$ cat config.mk
export PLATFORM = ihp-sg13g2
export DESIGN_NAME = home_alarm_controller
export DESIGN_NICKNAME = d
export VERILOG_FILES = /design/src/rtl/home_alarm_pkg.sv /design/src/rtl/alarm_tick_timer.sv /design/src/rtl/home_alarm_controller.sv
export SDC_FILE = /design/constraint.sdc
export NUM_CORES = 1
export LEC_CHECK = 0
export BUFFER_PORTS_ARGS = -buffer_cell sg13g2_buf_4
export CORE_MARGIN = 17
export CORE_UTILIZATION = 32
export DETAILED_ROUTE_END_ITERATION = 7
export PLACE_DENSITY_LB_ADDON = 0.05
export SLEW_MARGIN = 20
export SYNTH_ARGS = -nofsm -noshare
export SYNTH_HDL_FRONTEND = slang
export SYNTH_SLANG_ARGS = --single-unit
$ cat constraint.sdc
create_clock -name clk -period 1.16 [get_ports clk]
set_input_delay 0 -clock clk [delete_from_list [all_inputs] [get_ports clk]]
set_output_delay 0 -clock clk [all_outputs]
set_load 0.05 [all_outputs]
$ cat src/rtl/home_alarm_pkg.sv
// Shared definitions for the home alarm controller.
//   - alarm_state_t : panel-visible state encoding (3 bits)
//   - popcount      : number of set bits in a 32-bit vector, used by the
//                     opening-count threshold compare
package home_alarm_pkg;

    localparam int STATE_W = 3;

    typedef enum logic [STATE_W-1:0] {
        ST_DISARMED    = 3'd0,
        ST_EXIT_DELAY  = 3'd1,
        ST_ARMED       = 3'd2,
        ST_ENTRY_DELAY = 3'd3,
        ST_ALARM       = 3'd4
    } alarm_state_t;

    // Count of set bits; 6 bits are enough for a 32-bit input.
    function automatic logic [5:0] popcount(input logic [31:0] vec);
        logic [5:0] sum;
        sum = 6'd0;
        for (int i = 0; i < 32; i++) begin
            sum = sum + {5'd0, vec[i]};
        end
        return sum;
    endfunction

endpackage

$ cat src/rtl/alarm_tick_timer.sv
// Tick-driven countdown used for the exit, entry and siren periods.
// Ports:
//   clk, rst  - clock, asynchronous active-high reset
//   load      - load load_val into the counter (wins over a same-cycle tick)
//   load_val  - value to load
//   tick      - 1 Hz strobe; decrements the count while it is above 1
//   clr       - force the count to 0 (highest priority)
//   count     - registered remaining tick count
//   expire    - tick arriving while count==1 (combinational from the register)
module alarm_tick_timer #(
    parameter int CNT_W = 8
) (
    input  logic             clk,
    input  logic             rst,
    input  logic             load,
    input  logic [CNT_W-1:0] load_val,
    input  logic             tick,
    input  logic             clr,
    output logic [CNT_W-1:0] count,
    output logic             expire
);

    logic [CNT_W-1:0] count_q;
    logic [CNT_W-1:0] count_d;

    // Next count: clear, load, or saturating decrement that stops at 1.
    // The owner clears or reloads on expiry, so the count never wraps.
    always_comb begin
        count_d = count_q;
        if (clr) begin
            count_d = '0;
        end else if (load) begin
            count_d = load_val;
        end else if (tick && (count_q > CNT_W'(1))) begin
            count_d = count_q - CNT_W'(1);
        end else begin
            count_d = count_q;
        end
    end

    // Count register.
    always_ff @(posedge clk or posedge rst) begin
        if (rst) begin
            count_q <= '0;
        end else begin
            count_q <= count_d;
        end
    end

    assign count  = count_q;
    assign expire = tick && (count_q == CNT_W'(1));

endmodule

$ cat src/rtl/home_alarm_controller.sv
// Home alarm sequencer: arm/disarm, exit delay, entry delay, timed siren.
// Ports:
//   clk, rst     - clock, asynchronous active-high reset
//   tick_1hz     - one-cycle 1 Hz strobe
//   opening      - window/door open bits (already synchronised)
//   arm_req      - one-cycle arm request
//   disarm_req   - one-cycle disarm request
//   armed        - high in every state except DISARMED
//   siren        - high only in ALARM
//   state        - current state encoding for the panel
//   countdown    - ticks remaining in a timed state, else 0
//   alarm_event  - one-cycle pulse on entry to ALARM
module home_alarm_controller
    import home_alarm_pkg::*;
#(
    parameter int N_OPEN     = 4,
    parameter int THRESH     = 3,
    parameter int EXIT_DLY   = 30,
    parameter int ENTRY_DLY  = 15,
    parameter int SIREN_TIME = 180,
    parameter int CNT_W      = 8
) (
    input  logic              clk,
    input  logic              rst,
    input  logic              tick_1hz,
    input  logic [N_OPEN-1:0] opening,
    input  logic              arm_req,
    input  logic              disarm_req,
    output logic              armed,
    output logic              siren,
    output logic [2:0]        state,
    output logic [CNT_W-1:0]  countdown,
    output logic              alarm_event
);

    alarm_state_t     state_q, state_d;
    logic             armed_q, armed_d;
    logic             siren_q, siren_d;
    logic             alarm_event_q, alarm_event_d;

    logic [31:0]      open_ext_s;
    logic             trigger_s;
    logic             tmr_load_s;
    logic [CNT_W-1:0] tmr_load_val_s;
    logic             tmr_clr_s;
    logic             tmr_expire_s;
    logic [CNT_W-1:0] tmr_count_s;

    assign open_ext_s = 32'(opening);
    assign trigger_s  = (popcount(open_ext_s) >= 6'(THRESH));

    alarm_tick_timer #(
        .CNT_W (CNT_W)
    ) u_timer (
        .clk      (clk),
        .rst      (rst),
        .load     (tmr_load_s),
        .load_val (tmr_load_val_s),
        .tick     (tick_1hz),
        .clr      (tmr_clr_s),
        .count    (tmr_count_s),
        .expire   (tmr_expire_s)
    );

    // Next-state and timer control. Disarm beats everything (including a
    // same-cycle arm request while disarmed), then expiry, then trigger,
    // then arm.
    always_comb begin
        state_d        = state_q;
        tmr_load_s     = 1'b0;
        tmr_load_val_s = '0;
        tmr_clr_s      = 1'b0;
        alarm_event_d  = 1'b0;
        if (disarm_req) begin
            state_d   = ST_DISARMED;
            tmr_clr_s = 1'b1;
        end else begin
            case (state_q)
                ST_DISARMED: begin
                    // Refuse to arm while too many openings are open.
                    if (arm_req && !trigger_s) begin
                        state_d        = ST_EXIT_DELAY;
                        tmr_load_s     = 1'b1;
                        tmr_load_val_s = CNT_W'(EXIT_DLY);
                    end else begin
                        state_d = ST_DISARMED;
                    end
                end
                ST_EXIT_DELAY: begin
                    if (tmr_expire_s) begin
                        state_d   = ST_ARMED;
                        tmr_clr_s = 1'b1;
                    end else begin
                        state_d = ST_EXIT_DELAY;
                    end
                end
                ST_ARMED: begin
                    if (trigger_s) begin
                        state_d        = ST_ENTRY_DELAY;
                        tmr_load_s     = 1'b1;
                        tmr_load_val_s = CNT_W'(ENTRY_DLY);
                    end else begin
                        state_d = ST_ARMED;
                    end
                end
                ST_ENTRY_DELAY: begin
                    // Openings closing again does not cancel the entry delay.
                    if (tmr_expire_s) begin
                        state_d        = ST_ALARM;
                        tmr_load_s     = 1'b1;
                        tmr_load_val_s = CNT_W'(SIREN_TIME);
                        alarm_event_d  = 1'b1;
                    end else begin
                        state_d = ST_ENTRY_DELAY;
                    end
                end
                ST_ALARM: begin
                    // Auto re-arm; a still-open house re-enters entry delay
                    // through the ARMED rule on the following cycle.
                    if (tmr_expire_s) begin
                        state_d   = ST_ARMED;
                        tmr_clr_s = 1'b1;
                    end else begin
                        state_d = ST_ALARM;
                    end
                end
                default: begin
                    // Corrupted encoding: fall back to the safe state.
                    state_d   = ST_DISARMED;
                    tmr_clr_s = 1'b1;
                end
            endcase
        end
        armed_d = (state_d != ST_DISARMED);
        siren_d = (state_d == ST_ALARM);
    end

    // State and output registers.
    always_ff @(posedge clk or posedge rst) begin
        if (rst) begin
            state_q       <= ST_DISARMED;
            armed_q       <= 1'b0;
            siren_q       <= 1'b0;
            alarm_event_q <= 1'b0;
        end else begin
            state_q       <= state_d;
            armed_q       <= armed_d;
            siren_q       <= siren_d;
            alarm_event_q <= alarm_event_d;
        end
    end

    assign state       = state_q;
    assign armed       = armed_q;
    assign siren       = siren_q;
    assign alarm_event = alarm_event_q;
    assign countdown   = tmr_count_s;

endmodule

==> flow_summary.ini, run 1 <==
[logic_synthesis]
syn_inst = 104
ys_types = 30
synth_nets = 113
ys_warn_count = 1
syn_area_per_cell_um2 = 15.00
seq_area_frac_synth_pct = 40.82
synth-seq-cells = 13
syn-cell-area_mm2 = 0.001560

[hold_path]
hold_path_class = primary input to flip-flop
holdPathStages = 4

[setup_path]
critical_path_arrival_ps = 1150
cp.required_ps = 1210
rrSetupSlack_ps = 60
crit_path_start_kind = flip-flop
critPathKind = flip-flop to flip-flop
r2r_cells = 5
worstPathMaxFanout = 4
end_kind = flip-flop

[power]
total_power_w = 0.001717
p_int_w = 0.001117
p_sw_share_pct = 34.94
power_frac_comb_pct = 45.5
power.switching_w = 0.0005998
power.share.clock_pct = 9.1
power_frac_seq_pct = 45.5
cellPowerDensity_mw_per_mm2 = 846.3
ir_drop_v = 0.005652
cellLeakagePower_nw = 159.1

[grt]
grt_util_all_layers_pct = 4.765
grt_pass1_vias = 897
antenna_found_initial = 0
gr-total-overflow = 0
grt_start_max_net_pins = 9
grt_pass1_wl_mm = 5.601

[sta]
drv_fanout = 0
setup_viol = 0
slew_headroom_pct = 90.31
rsz0062_at_grt = yes
final.setup_skew_ps = 6.866
worst_slack_ps = 58.60
slew_viol_final = 0
tightest_slew_ps = 243.0
final-hold-violation-count = 0
clock.fmax_ghz = 0.9079
min_period_ps = 1101
setup-tns-final_ps = 0
period_share_pct = 94.95

[die]
placeableCoreArea_mm2 = 0.004442
die-area_mm2 = 0.01078
start_util_pct = 35.13
dieWidth_um = 103.8
std_cell_rows = 17
die_height_um = 103.8
num_tap_cells = 0
num_io_pins = 23

[detailed_routing]
drt-initial-drc-count = 53
drc = 0
vias_per_cell = 6.000
routed_wl_mm = 3.477
firstDrtPassIters = 4
wire_per_inst_um = 23.98
num_vias = 870
ant_nets = 0

[layout]
drive_above_1_share_pct = 26.21
syn_to_final_growth_pct = 30.00
postLayoutCoreUtil_pct = 45.67
final_common_cell = buf_4
design_area_mm2 = 0.002029
diodes = 0
n_fill_cell = 289
layout.nets = 155
layout_common_cells = 22 x buf_4, 18 x buf_1, 9 x nand2_1, 9 x inv_1, 8 x nor2_1

[clock_tree]
numCtsBuffers = 3
clk_pin_slew_ps = 80
cts_root_buf = buf_2
htreeDepth = 1
clock_path_buffers = 2
cts_tree = done
clk_latency_ps = 180
cts.sinks = 13

[run_status]
status = completed

[place]
place_area_mm2 = 0.001963
io_buffers = 22
gp_congestion = 0.4594
dp_hpwl_mm = 2.803
place_ws_ps = 12.47

[job]
max_cap_violations = 0
## synthesized netlist by cell type
cell      instances  area, µm²
or2_1             3      27.22
nor3_1            6      54.43
or4_1             1      14.52
and2_1            6      54.43
nand3_1           2      18.14
buf_1             2      14.52
nor2_1            8      58.06
dfrbpq_1         13      636.9
a21oi_1           7      63.50
and3_1            3      38.10
nand2b_1          1      9.072
and4_1            1      14.52
nand4_1           2      21.77
or4_2             1      16.33
buf_8             1      23.59
a21o_1            1      12.70
nand3b_1          1      12.70
nor4_2            2      43.55
o21ai_1           6      54.43
a221oi_1          3      43.55
a22oi_1           3      32.55
nor4_1            1      10.89
nor2b_1           2      18.14
nand2_1           9      65.32
inv_1             9      48.99
xor2_1            1      14.52
buf_4             2      29.03
mux2_2            2      39.92
xnor2_1           3      43.55
or3_1             2      25.40
## kinds of logic after synthesis
logic type	count (synthesis)	share of synthesized area (%)
mux	2	2.558
xor+xnor	4	3.721
compound gates	20	13.25
flops	13	40.82
simple gates	51	32.21
buf+inv	14	7.442
## area by class of cell
type	instances	area [µm²]	area share, %
multi-input combinational	77	807.4	39.80
sequential	13	647.7	31.93
timing repair buffer	42	489.9	24.15
inverter	9	50.80	2.504
clock buffer	3	27.22	1.342
clock inverter	1	5.443	0.2683
## worst paths after layout
| check | startpoint | endpoint |
|---|---|---|
| setup / recovery | u_timer.count[2]$_DFFE_PP0P_ | u_timer.count[0]$_DFFE_PP0P_ |
| hold / removal | arm_req | armed$_DFF_PP0_ |
| setup reg to reg | u_timer.count[2]$_DFFE_PP0P_ | u_timer.count[0]$_DFFE_PP0P_ |
| hold reg to reg | siren$_DFF_PP0_ | siren$_DFF_PP0_ |
| max in group asynchronous | rst | u_timer.count[3]$_DFFE_PP0P_ |
| min in group asynchronous | rst | state[0]$_DFF_PP0_ |
## flip-flops by register name, indices dropped and copies added, names as in the netlist
register       cells
state              2
alarm_event        1
armed              1
u_timer.count      8
siren              1
## power groups by stage
stage / combinational [W] / clock (W) / sequential [W]
floorplan: 0.000350 / 0 / 0.000952
global placement: 0.000783 / 0 / 0.000793
detailed placement: 0.000775 / 0 / 0.000797
CTS: 0.000781 / 0.000160 / 0.000780
global route: 0.000847 / 0.000176 / 0.000786
finish: 0.000781 / 0.000156 / 0.000780
## what timing repair did
action / CTS / global route
resized for setup: 0 / 1
hold buffers: 1 / 0
setup endpoints to repair: 1 / 8
hold endpoints to repair: 3 / 0
setup buffers: 0 / 2
pin swaps: 2 / 3
## critical path, stage by stage, from the launching register on
cell and delay, ps:
dfrbpq_2 210, or4_1 260, or2_1 130, o21ai_1 150, o21ai_1 90, a221oi_1 130
## metrics by stage
stage / cells / hold WS, ps
finish: 145 / 94.92
global route: 145 / 116.7
floorplan: 104 / 52.68
global placement: 138 / 156.8
CTS: 143 / 90.52
detailed placement: 138 / 155.6
## metal layers
metal | vias to the layer above | wire (µm) | track usage (%)
Metal1 | 453 | - | -
Metal2 | 406 | 1725 | 11.41
Metal3 | 11 | 1702 | 8.046
Metal4 | 0 | 49 | 0
Metal5 | - | 0 | 0
Note: power is estimated with default switching activity, not from simulation.
==> run 2: changes to the inputs <==
- CORE_ASPECT_RATIO: not set -> 0.8
==> run 2 against run 1 <==
Compared with the run above:
- clock-buffer cell count did not move
- non-clock buffer count decreased by 2
- flip-flop and latch count did not move
==> flow_summary.ini, run 2 (synthesis gave the netlist of run 1 again) <==
[sta]
period_share_pct = 98.43
slew_headroom_pct = 90.26
drv_fanout = 0
setup_viol = 0
slew_viol_final = 0
clock.fmax_ghz = 0.8758
tightest_slew_ps = 244.3
rsz0062_at_grt = yes
min_period_ps = 1142
final.setup_skew_ps = 7.629
setup-tns-final_ps = 0
final-hold-violation-count = 0

[clock_tree]
numCtsBuffers = 3
clock_path_buffers = 2
htreeDepth = 1
clk_pin_slew_ps = 50
clk_latency_ps = 180
cts_root_buf = buf_4
cts_tree = done
cts.sinks = 13

[setup_path]
cp.required_ps = 1220
slowest_stage = or4_1
cp_num_buf_inv = 1
crit_family = simple AND/OR/NAND/NOR gates
critPathKind = flip-flop to flip-flop
slowest_delay_ps = 290
worstPathMaxFanout = 5
crit_chain = or4_1 > nor4_2 > nand3_1 > buf_2 > nand2_1 > nor3_1
end_kind = flip-flop
critical_path_arrival_ps = 1200
crit_path_start_kind = flip-flop

[detailed_routing]
routed_wl_mm = 3.312
drt-metal2-wl_mm = 1.550
vias_per_cell = 6.091
firstDrtPassIters = 4
drc = 0
num_vias = 871
ant_nets = 0
drt-initial-drc-count = 65
dr_wl_metal4_um = 81
wl_metal3_mm = 1.681
wire_per_inst_um = 23.16

[die]
std_cell_rows = 16
num_tap_cells = 0
num_io_pins = 23
die-area_mm2 = 0.01081
die_height_um = 96.46
dieWidth_um = 112.1
start_util_pct = 33.18
placeableCoreArea_mm2 = 0.004703

[place]
dp_hpwl_mm = 2.631
io_buffers = 22
gp_congestion = 0.5104
place_area_mm2 = 0.001960
placedCellCount = 137

[layout]
drive_above_1_share_pct = 28.67
largest_reg_flops = 8
final_cells = 143
design_area_mm2 = 0.002041
final_common_cell = buf_4
layout.nets = 153
syn_to_final_growth_pct = 30.81
diodes = 0
layout_common_cells = 25 x buf_4, 13 x buf_1, 10 x inv_1, 9 x nand2_1, 8 x nor2_1

[grt]
grt_util_all_layers_pct = 4.561
gr-total-overflow = 0
grt_start_max_net_pins = 9
antenna_found_initial = 0
grt_pass1_vias = 962
grt_pass1_wl_mm = 5.601

[power]
cellLeakagePower_nw = 177.4
total_power_w = 0.001775
ir_drop_v = 0.008445
cellPowerDensity_mw_per_mm2 = 869.4

[hold_path]
hold_path_class = primary input to flip-flop

[run_status]
status = completed

[job]
max_cap_violations = 0
-- run 2: path summary, 6_finish.rpt --
check | startpoint | slack, ps | cells after the start | end
max in group asynchronous | rst | 710 | 3 | u_timer.count[6]$_DFFE_PP0P_
worst max-delay path | u_timer.count[7]$_DFFE_PP0P_ | 20 | 6 | u_timer.count[6]$_DFFE_PP0P_
worst min-delay path | arm_req | 110 | 4 | armed$_DFF_PP0_
min in group asynchronous | rst | 140 | 2 | siren$_DFF_PP0_
worst max register to register | u_timer.count[7]$_DFFE_PP0P_ | 20 | 6 | u_timer.count[6]$_DFFE_PP0P_
worst min register to register | u_timer.count[7]$_DFFE_PP0P_ | 390 | 3 | u_timer.count[7]$_DFFE_PP0P_
-- run 2: timing repair --
action	CTS	global route
pin swaps	2	9
setup endpoints to repair	3	10
gates resized for setup	0	2
setup buffers	1	0
hold endpoints to repair	3	0
hold buffers	1	0
-- run 2: worst min-delay path: cells and delay by family --
family / cells / cell delay, ps
buffers and inverters: 1 / 60
and+or+nand+nor: 3 / 190
-- run 2: final cells by class --
cell class	count	area, µm²
Multi-Input combinational cell	77	814.7
Timing Repair Buffer	40	480.8
Sequential cell	13	647.7
Clock buffer	3	43.55
Clock inverter	1	5.443
Fill cell	298	2662
Inverter	9	48.99
-- run 2: report_power, final --
group	internal [W]	switching, W
Sequential	0.000740	0.0000463
Combinational	0.000326	0.000463
Clock	0.0000982	0.000102
Total	0.00116	0.000611
-- run 2: through the flow --
| stage | utilization, % | setup WS (ps) | hold WS (ps) |
|---|---|---|---|
| after floorplan | - | -2.604 | 52.68 |
| after global placement | 41.67 | 19.84 | 160.4 |
| after detailed placement | 41.67 | 8.320 | 151.9 |
| after CTS | 43.21 | 1.129 | 99.22 |
| after global routing | 43.40 | -24.11 | 112.9 |
| final | 43.40 | 18.22 | 111.0 |
-- run 2: routing by layer --
layer,up-vias,share of wire (%),global-route usage [%]
Metal1,455,-,-
Metal2,401,47,9.991
Metal3,15,51,8.291
Metal4,0,2.4,0.1332
Metal5,-,0,0
==> run 3: changes to the inputs <==
- ABC_AREA: not set -> 1
==> run 3 against run 2 <==
Compared with the run above:
- sequential share of layout area decreased by 3.5 points
- clock power decreased by 3%
- critical path depth increased by 3
- first-iteration DRC count decreased by 34%
- cell count increased by 24%
- clock skew decreased by 1.9 ps
- combinational power increased by 71%
- setup slack improved by 47 ps
- wire length increased by 3.5%
- sequential power increased by 9.9%
- critical endpoint is now u_timer.count[7]$_DFFE_PP0P_
- highest routed layer unchanged
==> flow_summary.ini, run 3 <==
[run_status]
status = completed

[logic_synthesis]
synth_compound_area_share_pct = 7.304
synth-simple-area-share_pct = 41.90
yosysMostFrequentCell = nand2_1
yosysTopAreaCellShare_pct = 40.07
synth_comb_area_leader = simple AND/OR/NAND/NOR gates
ys_top_cells_by_count = 40 x nand2_1, 14 x inv_1, 13 x dfrbpq_1
synth.mux.area_fraction_pct = 0
synth.largest_area_cell = dfrbpq_1
synthXorXnorAreaFrac_pct = 3.653
ys_top_cells_by_area = dfrbpq_1 40%, nand2_1 18%, inv_1 4.8%
synth-seq-cells = 13
synth_nets = 132
syn-cell-area_mm2 = 0.001589
ys.flop_type = dfrbpq_1
syn_area_per_cell_um2 = 12.92
ys_warn_count = 1
ys_types = 23
seq_area_frac_synth_pct = 40.07
syn_inst = 123

[layout]
largest_reg_flops = 8
layout.nets = 187
postLayoutCoreUtil_pct = 48.43
final_cells = 177
layout_common_cells = 27 x nand2_1, 26 x buf_4, 22 x buf_1, 18 x nand2_2, 14 x inv_1
syn_to_final_growth_pct = 44.18
diodes = 0
final_common_cell = nand2_1
drive_above_1_share_pct = 42.94

[grt]
antenna_found_initial = 0
grt_pass1_vias = 919
grt_start_max_net_pins = 9
gr-total-overflow = 0
grt_util_all_layers_pct = 4.350
grt_pass1_wl_mm = 5.313

[die]
num_io_pins = 23
placeableCoreArea_mm2 = 0.004732
start_util_pct = 33.59
std_cell_rows = 16
dieWidth_um = 112.8
die_height_um = 97.04
num_tap_cells = 0
die-area_mm2 = 0.01095

[sta]
drv_fanout = 0
clock.fmax_ghz = 0.9130
setup-tns-final_ps = 0
min_period_ps = 1095
final.setup_skew_ps = 5.708
setup_viol = 0
slew_headroom_pct = 92.19
slew_viol_final = 0
period_share_pct = 94.42
final-hold-violation-count = 0
worst_slack_ps = 64.75
tightest_slew_ps = 195.8

[setup_path]
slowest_stage = dfrbpq_1
crit_path_start_kind = flip-flop
critPathKind = flip-flop to flip-flop
worstSetupPathDepth = 9
crit_start = u_timer.count[2]$_DFFE_PP0P_
worstPathMaxFanout = 4
critical_path_arrival_ps = 1160
critical_path.endpoint = u_timer.count[7]$_DFFE_PP0P_
rrSetupSlack_ps = 60
cp_num_buf_inv = 1
cpMostUsedCell = nand2_2
r2r_cells = 9
end_kind = flip-flop
crit_family = simple AND/OR/NAND/NOR gates
r2r-start = u_timer.count[2]$_DFFE_PP0P_
worstReg2RegEnd = u_timer.count[7]$_DFFE_PP0P_
crit_chain = buf_2 > nor3_2 > nand2_2 > nor3_1 > xor2_1 > nand2_1 > nand2_1 > nand2_2 > nand2_2
cp.required_ps = 1230
slowest_delay_ps = 190

[detailed_routing]
ant_nets = 0
firstDrtPassIters = 4
wire_per_inst_um = 19.36
routed_wl_mm = 3.427
num_vias = 918
vias_per_cell = 5.186
drt-initial-drc-count = 43
drc = 0

[place]
gp_congestion = 0.4592
io_buffers = 22
place_ws_ps = -55.95
dp_hpwl_mm = 2.586
placedCellCount = 157

[job]
max_cap_violations = 0

[power]
ir_drop_v = 0.02933
total_power_w = 0.002405
cellLeakagePower_nw = 165.5
cellPowerDensity_mw_per_mm2 = 1049

[clock_tree]
cts_tree = done
htreeDepth = 1
clk_pin_slew_ps = 50
cts.sinks = 13
clk_latency_ps = 180
numCtsBuffers = 3
cts_root_buf = buf_4
clock_path_buffers = 2

[hold_path]
hold_path_class = primary input to asynchronous set/reset pin
-- run 3: cell count changes in the layout (fill, tap and decap cells not counted), moves of 5 or more --
cell	delta
and2_1	-5
nand2_2	+18
nor2_1	-5
buf_1	+9
nand2_1	+18
nor2_2	+8
-- run 3: worst min path at each step --
stage                           from                    end  slack, ps  cells past startpoint
after global routing             rst  alarm_event$_DFF_PP0_        220                      2
after floorplan           disarm_req     state[1]$_DFF_PP0_         60                      1
after global placement    disarm_req     state[1]$_DFF_PP0_        160                      2
final                            rst  alarm_event$_DFF_PP0_        180                      2
after detailed placement  disarm_req     state[1]$_DFF_PP0_        160                      2
after CTS                        rst  alarm_event$_DFF_PP0_        190                      2
-- run 3: logic make-up after synthesis --
| group | Yosys count |
|---|---|
| buffers and inverters | 18 |
| XOR/XNOR | 4 |
| AND/OR/NAND/NOR | 76 |
| flip-flops | 13 |
| AO/OA/AOI/OAI | 12 |
-- run 3: final cells by class --
class,count,area [µm²]
fillers,300,2440
multi-input cells,92,909.0
flip-flops and latches,13,647.7
repair buffers,52,593.3
inverters,16,92.53
clock buffers,3,43.55
clock inverters,1,5.443
-- run 3: where the power goes --
| part | switching [W] | internal (W) |
|---|---|---|
| Sequential | 0.0000636 | 0.000800 |
| Combinational | 0.000770 | 0.000577 |
| Clock | 0.0000955 | 0.0000980 |
| Total | 0.000929 | 0.00148 |
-- run 3: worst reg2reg max path, stage delays in order, from the launching register on --
cell and delay (ps):
dfrbpq_1 190, buf_2 100, nor3_2 150, nand2_2 90, nor3_1 120, xor2_1 130, nand2_1 60, nand2_1 50
nand2_2 50, nand2_2 30
-- run 3: metal layers --
metal	track usage, %	wire [µm]	vias up
Metal2	10.21	1847	397
Metal3	7.481	1524	13
Metal5	0	0	-
Metal4	0	55	0
Metal1	-	-	508
-- run 3: timing repair --
| action | 4_1_cts | 5_1_grt |
|---|---|---|
| setup endpoints to repair | 7 | 7 |
| pin swaps | 1 | 13 |
| resized for setup | 2 | 24 |
| setup buffers | 4 | 12 |
| hold endpoints to repair | 1 | 0 |
| hold buffers | 1 | 0 |
-- run 3: metrics by stage --
| step | hold WS, ps | area [µm²] |
|---|---|---|
| detailed placement | 158.3 | 1996 |
| global route | 218.5 | 2292 |
| floorplan | 59.62 | 1593 |
| finish | 180.5 | 2292 |
| global placement | 160.2 | 1996 |
| CTS | 189.7 | 2108 |
